<file path="config.mk">
export PLATFORM = asap7
export DESIGN_NAME = serial_frame_tx
export DESIGN_NICKNAME = d
export VERILOG_FILES = /design/src/rtl/serial_frame_tx.sv
export SDC_FILE = /design/constraint.sdc
export NUM_CORES = 1
export LEC_CHECK = 0
export BUFFER_PORTS_ARGS = -buffer_cell BUFx2_ASAP7_75t_R
export CAP_MARGIN = 25
export CORE_MARGIN = 2.5
export CORE_UTILIZATION = 45
export CORNER = BC
export DETAILED_ROUTE_END_ITERATION = 8
export PLACE_DENSITY_LB_ADDON = 0.05
export SYNTH_ARGS = -nofsm -noshare
export SYNTH_HDL_FRONTEND = slang
export SYNTH_SLANG_ARGS = --single-unit
</file>
<file path="constraint.sdc">
# times in ps, capacitances in fF
create_clock -name clk -period 215 [get_ports clk]
set_input_delay 43 -clock clk [delete_from_list [all_inputs] [get_ports clk]]
set_output_delay 43 -clock clk [all_outputs]
set_load 1 [all_outputs]
</file>
<file path="src/rtl/serial_frame_tx.sv">
// Parallel-to-serial framer. Each accepted word goes out on ser_out as a start
// bit (0), the data MSB-first, an optional even-parity bit, and a stop bit (1).
// Every bit is held for DIV clocks. shift_en strobes on the first clock of each
// bit to clock the downstream shift chain.
module serial_frame_tx #(
  parameter int DATA_W    = 16,
  parameter int DIV       = 4,
  parameter bit PARITY_EN = 1'b1
) (
  input  logic              clk,
  input  logic              rst_n,
  input  logic [DATA_W-1:0] s_data,
  input  logic              s_valid,
  output logic              s_ready,
  output logic              ser_out,
  output logic              shift_en,
  output logic              busy,
  output logic              frame_done
);

  if (DIV < 1) begin : g_bad_div
    $error("serial_frame_tx: DIV must be >= 1");
  end
  if (DATA_W < 1 || DATA_W > 32) begin : g_bad_width
    $error("serial_frame_tx: DATA_W must be in 1..32");
  end

  localparam int DIV_CW = (DIV > 1) ? $clog2(DIV) : 1;
  localparam int BIT_CW = (DATA_W > 1) ? $clog2(DATA_W) : 1;

  localparam logic [DIV_CW-1:0] DIV_LAST = DIV_CW'(DIV - 1);
  localparam logic [BIT_CW-1:0] BIT_LAST = BIT_CW'(DATA_W - 1);

  localparam logic [2:0] ST_IDLE   = 3'd0;
  localparam logic [2:0] ST_START  = 3'd1;
  localparam logic [2:0] ST_DATA   = 3'd2;
  localparam logic [2:0] ST_PARITY = 3'd3;
  localparam logic [2:0] ST_STOP   = 3'd4;

  logic [2:0]        state_q, state_d;
  logic [DIV_CW-1:0] div_cnt_q, div_cnt_d;
  logic [BIT_CW-1:0] bit_cnt_q, bit_cnt_d;
  logic [DATA_W-1:0] shift_q, shift_d;
  logic              parity_q, parity_d;
  logic              ser_out_q, ser_out_d;
  logic              s_ready_q, s_ready_d;
  logic              shift_en_q, shift_en_d;
  logic              busy_q, busy_d;
  logic              frame_done_q, frame_done_d;
  logic              bit_end;

  // Last clock of the current bit period.
  assign bit_end = (div_cnt_q == DIV_LAST);

  // Next-state logic: bit timing, frame sequencing and output updates.
  always_comb begin
    // NOTE: every signal gets a default first so no path leaves it unassigned,
    // which would otherwise infer a latch.
    state_d      = state_q;
    div_cnt_d    = div_cnt_q;
    bit_cnt_d    = bit_cnt_q;
    shift_d      = shift_q;
    parity_d     = parity_q;
    ser_out_d    = ser_out_q;
    s_ready_d    = s_ready_q;
    shift_en_d   = 1'b0;
    busy_d       = busy_q;
    frame_done_d = 1'b0;

    if (state_q != ST_IDLE) begin
      div_cnt_d = bit_end ? '0 : div_cnt_q + 1'b1;
    end

    case (state_q)
      ST_IDLE: begin
        if (s_valid && s_ready_q) begin
          shift_d    = s_data;
          parity_d   = ^s_data;
          div_cnt_d  = '0;
          bit_cnt_d  = '0;
          state_d    = ST_START;
          s_ready_d  = 1'b0;
          busy_d     = 1'b1;
          ser_out_d  = 1'b0;
          shift_en_d = 1'b1;
        end
      end
      ST_START: begin
        if (bit_end) begin
          // shift_q always holds the next data bit in its MSB.
          state_d    = ST_DATA;
          bit_cnt_d  = '0;
          ser_out_d  = shift_q[DATA_W-1];
          shift_d    = shift_q << 1;
          shift_en_d = 1'b1;
        end
      end
      ST_DATA: begin
        if (bit_end) begin
          shift_en_d = 1'b1;
          if (bit_cnt_q == BIT_LAST) begin
            state_d   = PARITY_EN ? ST_PARITY : ST_STOP;
            ser_out_d = PARITY_EN ? parity_q : 1'b1;
          end else begin
            bit_cnt_d = bit_cnt_q + 1'b1;
            ser_out_d = shift_q[DATA_W-1];
            shift_d   = shift_q << 1;
          end
        end
      end
      ST_PARITY: begin
        if (bit_end) begin
          state_d    = ST_STOP;
          ser_out_d  = 1'b1;
          shift_en_d = 1'b1;
        end
      end
      ST_STOP: begin
        if (bit_end) begin
          state_d      = ST_IDLE;
          busy_d       = 1'b0;
          s_ready_d    = 1'b1;
          frame_done_d = 1'b1;
        end
      end
      default: begin
        state_d   = ST_IDLE;
        div_cnt_d = '0;
        bit_cnt_d = '0;
        ser_out_d = 1'b1;
        s_ready_d = 1'b1;
        busy_d    = 1'b0;
      end
    endcase
  end

  // State registers; reset drops any frame in flight and returns to idle.
  always_ff @(posedge clk or negedge rst_n) begin
    if (!rst_n) begin
      state_q      <= ST_IDLE;
      div_cnt_q    <= '0;
      bit_cnt_q    <= '0;
      // NOTE: the shift register is ordinary flops, not a memory, so it is
      // reset along with everything else to keep the idle state deterministic.
      shift_q      <= '0;
      parity_q     <= 1'b0;
      ser_out_q    <= 1'b1;
      s_ready_q    <= 1'b1;
      shift_en_q   <= 1'b0;
      busy_q       <= 1'b0;
      frame_done_q <= 1'b0;
    end else begin
      // NOTE: non-blocking updates so every flop samples pre-edge values.
      state_q      <= state_d;
      div_cnt_q    <= div_cnt_d;
      bit_cnt_q    <= bit_cnt_d;
      shift_q      <= shift_d;
      parity_q     <= parity_d;
      ser_out_q    <= ser_out_d;
      s_ready_q    <= s_ready_d;
      shift_en_q   <= shift_en_d;
      busy_q       <= busy_d;
      frame_done_q <= frame_done_d;
    end
  end

  assign s_ready    = s_ready_q;
  assign ser_out    = ser_out_q;
  assign shift_en   = shift_en_q;
  assign busy       = busy_q;
  assign frame_done = frame_done_q;

endmodule

</file>
==> flow_metrics.tcl, run 1 <==
set metrics [dict create \
    postCtsSetupBuffers 0 \
    ys_types 28 \
    cp.required_ps 240 \
    rsz0062_at_grt "no" \
    post-route-drc-count 0 \
    layout.nets 283 \
    dr.pass1.iters 3 \
    core_area_um2 59.2 \
    clock-root-buffer "BUFx2" \
    insertion_delay_ps 38 \
    num_rows 28 \
    grt_util_all_layers 0.0382 \
    path_max_fanout 19 \
    cts.sinks 31 \
    cts_tree "built" \
    ys_seq_elements 31 \
    tns_ps 0 \
    fin_crit_ps 205 \
    io_buffers 23 \
    ff2ff_path_depth 6 \
    drv_cap 0 \
    synthToLayoutAreaGrowth_pct 21.1 \
    clock_path_buffers 2 \
    overflow 0 \
    timing.critical_path.arrival_ps 230 \
    cts_buffers 5 \
    dp_hpwl_um 393 \
    skew_ps 3.44 \
    drt-total-wl_um 502 \
    die_height_um 12.9 \
    outcome "finished clean" \
    relSlewSlack 0.846 \
    max_freq_mhz 4880 \
    maxSlewViolCount 0 \
    period_share 0.954 \
    reg2reg_to "shift_q[9]" \
    avgSynthCellArea_um2 0.141 \
    hold_buffers 0 \
    cts.repair.resized 0 \
    yosys.area.top_type "DFFASRHQNx1" \
    wl_per_cell_um 1.56 \
    grt_pass1_wl_um 832 \
    vias_per_cell 5.97 \
    r2r_slack_ps 10 \
    gp_congestion 0.561 \
    dr_total_vias 1915 \
    drt_iter0_drc 66 \
    grt_pass1_vias 1802 \
    yosysWarningCount 1 \
    design_area_um2 33.8 \
    syn_inst 198 \
    netlist_area_um2 27.9 \
    worst_pin_slew_ps 49.2 \
    synthTopCellsByArea "DFFASRHQNx1 42%, AO21x1 7.8%, OA21x2 7.7%, XNOR2x2 7.5%, NOR2x1 6.0%" \
    fin_hold_ws_ps 5.88 \
    hold_path.class "input port to asynchronous set/reset pin" \
    htreeDepth 2 \
    hold_violations 0 \
    ys_seq_area_frac 0.421 \
    ant_nets 0 \
    synthDominantCellAreaShare 0.421 \
    grt_max_degree 32 \
    antenna-diode-count 0 \
    die_x_um 12.9 \
    criticalPathCategory "flop to flop" \
    cts.reportedPaths.clkPinSlew_ps 24 \
    rr_startpoint "state_q[2]" \
    initial_utilization 0.471 \
    crit_path_start_kind "flop" \
    setup_viol 0 \
    postPlaceCellArea_um2 33.0 \
    endpoint_kind "flop" \
    drive_gt1_frac 0.358 \
    io_pins 24 \
    die-area_um2 166 \
]
## worst max path at each step
stage / from / to / slack, ps / cells past startpoint
6_report: state_q[2] / shift_q[9] / 10 / 6
5_1_grt: state_q[2] / shift_q[9] / 5 / 6
4_1_cts: state_q[0] / shift_q[11] / 12 / 6
3_5_place_dp: state_q[0] / shift_q[11] / 16 / 6
3_3_place_gp: state_q[0] / shift_q[13] / 16 / 6
2_1_floorplan: bit_cnt_q[0] / shift_q[15] / 19 / 6
## Yosys cell counts, drive strengths merged
master / number
AO32: 1
BUF: 9
INV: 14
AND3: 10
OR2: 2
NAND2: 18
AO21: 25
AND4: 1
AOI22: 2
OR4: 2
OA211: 2
NOR3: 1
XOR2: 3
AOI21: 4
OR3: 9
AND2: 6
XNOR2: 13
TIEHI: 1
OA21: 21
NOR2: 19
OAI21: 3
AND5: 1
DFFASRHQN: 31
## stage by stage
step                      setup WS [ps]  cells   util
after detailed placement           15.8    313  0.558
after CTS                          12.2    321  0.571
after global routing               4.61    321  0.571
final                              9.99    321  0.571
after global placement             16.5    313  0.558
after floorplan                    18.9    228      -
## cells in the final DEF (no fill, tap or decap)
cell type,Yosys,final
AND2x2,6,6
AND3x1,9,9
AND3x2,1,1
AND4x1,1,1
AND5x1,1,1
AO21x1,25,25
AO32x1,1,1
AOI21x1,4,4
AOI22x1,2,2
BUFx12,0,1
BUFx2,4,29
BUFx3,1,13
BUFx6f,3,2
DFFASRHQNx1,31,31
INVx1,14,14
INVx4,0,1
NAND2x1,18,18
NOR2x1,19,19
NOR3x1,1,1
OA211x2,2,2
OA21x2,21,21
OAI21x1,3,3
OR2x2,2,2
OR3x1,9,9
OR4x1,1,1
OR4x2,1,1
TIEHIx1,1,31
XNOR2x2,13,13
XOR2x2,3,3
## sequential cells by signal (all words and copies together) (netlist names)
name / cells
bit_cnt_q: 4
busy: 1
div_cnt_q: 2
frame_done: 1
parity_q: 1
s_ready: 1
ser_out: 1
shift_en: 1
shift_q: 16
state_q: 3
## area by class of cell
type                            count  area [um2]
Multi-Input combinational cell    143        14.6
Inverter                           14       0.612
Fill cell                         375        25.4
Clock buffer                        7       0.671
Tie cell                           31        1.36
Sequential cell                    31        11.8
Tap cell                           56        1.63
Clock inverter                      1      0.0875
Timing Repair Buffer               38        3.11
## metal layers
metal / track usage / routed length, um / up-vias
M1: - / - / 763
M3: 0.0742 / 245 / 92
M5: 0.0132 / 20 / 0
M6: 0 / 0 / 0
M4: 0.0197 / 47 / 19
M7: 0 / 0 / -
M2: 0.0792 / 188 / 1041
## worst max-delay path, stage by stage, from the launching register on
cell	delay, ps
DFFASRHQNx1	62
AND3x2	23
OA21x2	16
OR4x2	34
BUFx6f	20
NAND2x1	11
OA21x2	17
## logic make-up after synthesis
logic type,after synthesis,synth area share
AND/OR/NAND/NOR,69,0.223
buffers and inverters,23,0.0554
AO/OA/AOI/OAI,58,0.207
XOR/XNOR,16,0.0920
flip-flops,31,0.421
other,1,0.00157
Power of run 1 is not shown: default switching activity piles up to over one toggle a cycle in this logic, so the estimate is an artifact.
==> run 2: changes to the inputs <==
--- a/config.mk
+++ b/config.mk
@@ -5,6 +5,7 @@
 export SDC_FILE = /design/constraint.sdc
 export NUM_CORES = 1
 export LEC_CHECK = 0
+export ABC_AREA = 1
 export BUFFER_PORTS_ARGS = -buffer_cell BUFx2_ASAP7_75t_R
 export CAP_MARGIN = 25
 export CORE_MARGIN = 2.5
==> flow_metrics.tcl, run 2 <==
set metrics [dict create \
    outcome "finished clean" \
    num_rows 29 \
    internal_power_uw 904 \
    gp_congestion 0.553 \
    core_area_um2 63.8 \
    worst_pin_slew_ps 67.9 \
    grt_pass1_wl_um 900 \
    ff2ff_path_depth 8 \
    io_buffers 23 \
    combPwrFrac 0.666 \
    synth.most_common_cell "OAI21x1" \
    ys_seq_elements 31 \
    setup_viol 0 \
    maxSlewViolCount 0 \
    ys_async_sr_fraction 1.00 \
    power_mw 1.77 \
    ys_types 26 \
    endpoint_kind "flop" \
    postCtsSetupBuffers 0 \
    yosys.area_share.simple 0.179 \
    reg.largest.list "shift_q: 16 flops, bit_cnt_q: 4 flops, state_q: 3 flops" \
    max_freq_mhz 4860 \
    timing.critical_path.arrival_ps 229 \
    multi_input_area_um2 16.0 \
    cts.sinks 31 \
    die-area_um2 175 \
    cts_buffers 5 \
    htreeDepth 2 \
    place_inst 346 \
    power_switching_uw 865 \
    drt-total-wl_um 530 \
    rr_startpoint "state_q[1]" \
    drt_iter0_drc 42 \
    syn_inst 230 \
    synth_comb_area_leader "compound AO/OA/AOI/OAI gates" \
    overflow 0 \
    r2r_slack_ps 9 \
    hold_violations 0 \
    instances_no_fill 354 \
    initial_utilization 0.478 \
    clock_path_buffers 2 \
    wl_per_cell_um 1.50 \
    insertion_delay_ps 37 \
    reg2reg_to "shift_q[11]" \
    grt_max_degree 24 \
    layout.nets 314 \
    cts.repair.resized 0 \
    cts.reportedPaths.clkPinSlew_ps 22 \
    crit_end "shift_q[11]" \
    hold_buffers 0 \
    netlist_area_um2 30.5 \
    dr.pass1.iters 3 \
    p_sw_frac 0.489 \
    final_util 0.569 \
    p_clk_frac 0.093 \
    rsz0062_at_grt "no" \
    vias_per_cell 5.72 \
    die_x_um 13.2 \
    grt_util_all_layers 0.0385 \
    avgSynthCellArea_um2 0.133 \
    final_cell_mix "45 x OAI21x1, 39 x INVx1, 31 x DFFASRHQNx1, 31 x TIEHIx1, 28 x BUFx2" \
    synthTopCellsByArea "DFFASRHQNx1 38%, OAI21x1 17%, XOR2x2 7.9%, AO21x1 6.3%, NOR2x1 6.0%" \
    path_max_fanout 23 \
    yosys.area.top_type "DFFASRHQNx1" \
    relSlewSlack 0.788 \
    ys_seq_area_frac 0.385 \
    tns_ps 0 \
    ff_latch_area_um2 11.8 \
    p_leak_nw 17.9 \
    crit_path_start_kind "flop" \
    synth_xor_area_frac 0.0840 \
    cellPowerDensity_nw_per_um2 48600 \
    dp_hpwl_um 416 \
    drive_gt1_frac 0.253 \
    die_height_um 13.2 \
    cts_tree "built" \
    period_share 0.956 \
    fin_crit_ps 206 \
    dr_total_vias 2025 \
    clock-root-buffer "BUFx2" \
    criticalPathCategory "flop to flop" \
    drv_cap 0 \
    io_pins 24 \
    post-route-drc-count 0 \
    pwr-share-seq 0.241 \
    synth_compound_area_frac 0.261 \
    fillers 393 \
    ys.flop_type "DFFASRHQNx1" \
    final_common_cell "OAI21x1" \
    antenna-diode-count 0 \
    grt_pass1_vias 1913 \
    largest_reg_flops 16 \
    yosys.area_share.adder 0 \
    regMostFlops "shift_q" \
    peakVddDrop_v 0.0129 \
    synthToLayoutAreaGrowth_pct 19.1 \
    skew_ps 3.36 \
    cp-startpoint "state_q[1]" \
    yosysWarningCount 1 \
    cp.required_ps 238 \
    synth_commonest_cells "45 x OAI21x1, 39 x INVx1, 31 x DFFASRHQNx1, 22 x AO21x1, 21 x NOR2x1" \
    hold_path.class "input port to asynchronous set/reset pin" \
    fin_hold_ws_ps 6.79 \
    ant_nets 0 \
    synthDominantCellAreaShare 0.385 \
]
## run 2: changes by cell type after synthesis, moves of 3 or more
cell,delta
XNOR2x2,-12
AND2x2,-3
INVx1,+25
OA21x2,-19
INVx2,+3
OR3x1,-8
XOR2x2,+12
AO21x1,-3
AND3x1,-3
OAI21x1,+42
## run 2: how the worst min path moves through the flow
| stage | start | end | slack [ps] |
|---|---|---|---|
| after detailed placement | s_ready | s_ready | 43 |
| final | rst_n | div_cnt_q[0] | 7 |
| after CTS | rst_n | div_cnt_q[0] | 7 |
| after global routing | rst_n | div_cnt_q[0] | 4 |
| after floorplan | rst_n | s_ready | 17 |
| after global placement | s_ready | s_ready | 42 |
## run 2: metrics by stage
| step | worst slack, ps | area, um2 |
|---|---|---|
| after floorplan | 12.3 | 31.8 |
| after global placement | 16.6 | 35.5 |
| after detailed placement | 15.2 | 35.5 |
| after CTS | 10.8 | 36.3 |
| after global routing | 0.642 | 36.3 |
| final | 9.43 | 36.3 |
## run 2: cell families after synthesis
group                  after synthesis
AO/OA/AOI/OAI                       74
XOR/XNOR                            16
buffers and inverters               50
flip-flops                          31
other                                1
AND/OR/NAND/NOR                     58
## run 2: final cells by class
type                       instances  area share
tap                               58      0.0465
tie                               31      0.0373
sequential                        31       0.323
inverter                          42      0.0517
clock inverter                     1     0.00201
multi-input combinational        148       0.440
clock buffer                       7      0.0213
timing repair buffer              36      0.0774
## run 2: worst max-delay path, cell delays in order (launching register included)
cell and delay [ps]:
DFFASRHQNx1 53, INVx2 16, AND3x4 26, INVx2 9
NAND2x2 10, BUFx3 32, NOR2x1 12, AO21x1 19
OAI21x1 9
## run 2: metal layers
layer / vias to the layer above / global-route usage / routed length [um]
M7: - / 0 / 0
M6: 0 / 0 / 0
M5: 0 / 0.0157 / 26
M4: 23 / 0.0178 / 42
M3: 68 / 0.0733 / 250
M2: 1109 / 0.0813 / 211
M1: 825 / - / -
## run 2: power by group through the flow
stage | combinational (mW) | clock [mW] | sequential, mW
2_1_floorplan | 1.09 | 0 | 0.430
3_3_place_gp | 1.19 | 0 | 0.432
3_5_place_dp | 1.19 | 0 | 0.432
4_1_cts | 1.19 | 0.168 | 0.426
5_1_grt | 1.24 | 0.176 | 0.432
6_report | 1.18 | 0.164 | 0.425
Note: power is estimated with default switching activity, not from simulation.
==> run 3: changes to the inputs <==
--- a/config.mk
+++ b/config.mk
@@ -11,6 +11,7 @@
 export CORE_MARGIN = 2.5
 export CORE_UTILIZATION = 45
 export CORNER = BC
+export CTS_BUF_LIST = BUFx8_ASAP7_75t_R
 export DETAILED_ROUTE_END_ITERATION = 8
 export PLACE_DENSITY_LB_ADDON = 0.05
 export SYNTH_ARGS = -nofsm -noshare
==> flow_metrics.tcl, run 3 (same netlist as run 2, synthesis figures left out) <==
set metrics [dict create \
    grt_pass1_wl_um 901 \
    worst_pin_slew_ps 68.5 \
    p_leak_nw 18.3 \
    dp_hpwl_um 416 \
    endpoint_kind "flop" \
    insertion_delay_ps 36 \
    fillers 385 \
    r2r_slack_ps 12 \
    outcome "finished clean" \
    reg.largest.list "shift_q: 16 flops, bit_cnt_q: 4 flops, state_q: 3 flops" \
    place_inst 346 \
    tns_ps 0 \
    layout.nets 314 \
    clock-root-buffer "BUFx8" \
    io_pins 24 \
    final_util 0.575 \
    grt_util_all_layers 0.0388 \
    final_cell_mix "45 x OAI21x1, 39 x INVx1, 31 x DFFASRHQNx1, 31 x TIEHIx1, 23 x BUFx2" \
    grt_max_degree 24 \
    initial_utilization 0.478 \
    dr.pass1.iters 3 \
    reg2reg_to "shift_q[2]" \
    largest_reg_flops 16 \
    instances_no_fill 354 \
    cp_cell_sequence "INVx2 > AND3x4 > INVx2 > NAND2x2 > BUFx3 > NOR2x1 > AO21x1 > OAI21x1" \
    cts.repair.resized 0 \
    die_height_um 13.2 \
    core_area_um2 63.8 \
    period_share 0.942 \
    drive_gt1_frac 0.253 \
    vias_per_cell 5.80 \
    crit_family "buffers and inverters" \
    wl_per_cell_um 1.51 \
    postCtsSetupBuffers 0 \
    timing.critical_path.arrival_ps 225 \
    dr_total_vias 2054 \
    hold_path.class "input port to asynchronous set/reset pin" \
    setup_viol 0 \
    cts_tree "built" \
    cp.required_ps 237 \
    ff2ff_path_depth 8 \
    drt-total-wl_um 533 \
    cts.sinks 31 \
    path_buf_inv 3 \
    hold_buffers 0 \
    regMostFlops "shift_q" \
    maxSlewViolCount 0 \
    overflow 0 \
    grt_pass1_vias 1920 \
    relSlewSlack 0.786 \
    gp_congestion 0.553 \
    antenna-diode-count 0 \
    slowest_delay_ps 50 \
    cts.reportedPaths.clkPinSlew_ps 11 \
    rsz0062_at_grt "no" \
    io_buffers 23 \
    crit_path_start_kind "flop" \
    multi_input_area_um2 16.0 \
    synthToLayoutAreaGrowth_pct 20.2 \
    crit_top_cell "INVx2" \
    ant_nets 0 \
    post-route-drc-count 0 \
    die-area_um2 175 \
    drv_cap 0 \
    htreeDepth 2 \
    ff_latch_area_um2 11.8 \
    criticalPathCategory "flop to flop" \
    skew_ps 1.47 \
    clock_path_buffers 2 \
    cellPowerDensity_nw_per_um2 49600 \
    drt_iter0_drc 36 \
    peakVddDrop_v 0.0130 \
    die_x_um 13.2 \
    rr_startpoint "state_q[1]" \
    max_freq_mhz 4930 \
    cts_buffers 5 \
    num_rows 29 \
    path_max_fanout 23 \
    final_common_cell "OAI21x1" \
    fin_crit_ps 203 \
    fin_hold_ws_ps 11.2 \
    hold_violations 0 \
    cp_slowest_cell "DFFASRHQNx1" \
]
## run 3: report_power, final
part / internal (mW) / switching, mW / total (mW)
combinational: 0.462 / 0.718 / 1.18
clock: 0.130 / 0.0833 / 0.213
sequential: 0.358 / 0.0695 / 0.428
## run 3: layer usage
metal | global-route usage | wire [um]
M5 | 0.0177 | 26
M3 | 0.0738 | 257
M4 | 0.0178 | 39
M2 | 0.0807 | 210
M6 | 0 | 0
M7 | 0 | 0
## run 3: layout make-up
class	instances	share of cell area
Sequential cell	31	0.320
Timing Repair Buffer	36	0.0767
Clock buffer	6	0.0286
Inverter	42	0.0513
Tie cell	31	0.0370
Tap cell	58	0.0461
Multi-Input combinational cell	148	0.436
Clock inverter	2	0.00358
## run 3: worst register-to-register path: stages, from the launching register on
cell and delay, ps:
DFFASRHQNx1 50, INVx2 16, AND3x4 27, INVx2 9
NAND2x2 10, BUFx3 32, NOR2x1 17, AO21x1 19
OAI21x1 9
## run 3: worst max path at each step
stage / slack [ps] / cells after the start / endpoint / from
after floorplan: 12 / 8 / shift_q[1] / state_q[2]
after global placement: 17 / 8 / shift_q[15] / state_q[1]
after detailed placement: 15 / 8 / shift_q[12] / state_q[1]
after CTS: 13 / 8 / shift_q[15] / state_q[1]
after global routing: 4 / 8 / shift_q[12] / state_q[1]
final: 12 / 8 / shift_q[2] / state_q[1]
## run 3: through the flow
step	area [um2]	setup WS [ps]	power, mW
6_report	36.7	12.4	1.82
5_1_grt	36.7	3.90	1.90
4_1_cts	36.7	13.5	1.83
3_5_place_dp	35.5	15.2	1.62
3_3_place_gp	35.5	16.6	1.62
2_1_floorplan	31.8	12.3	1.52
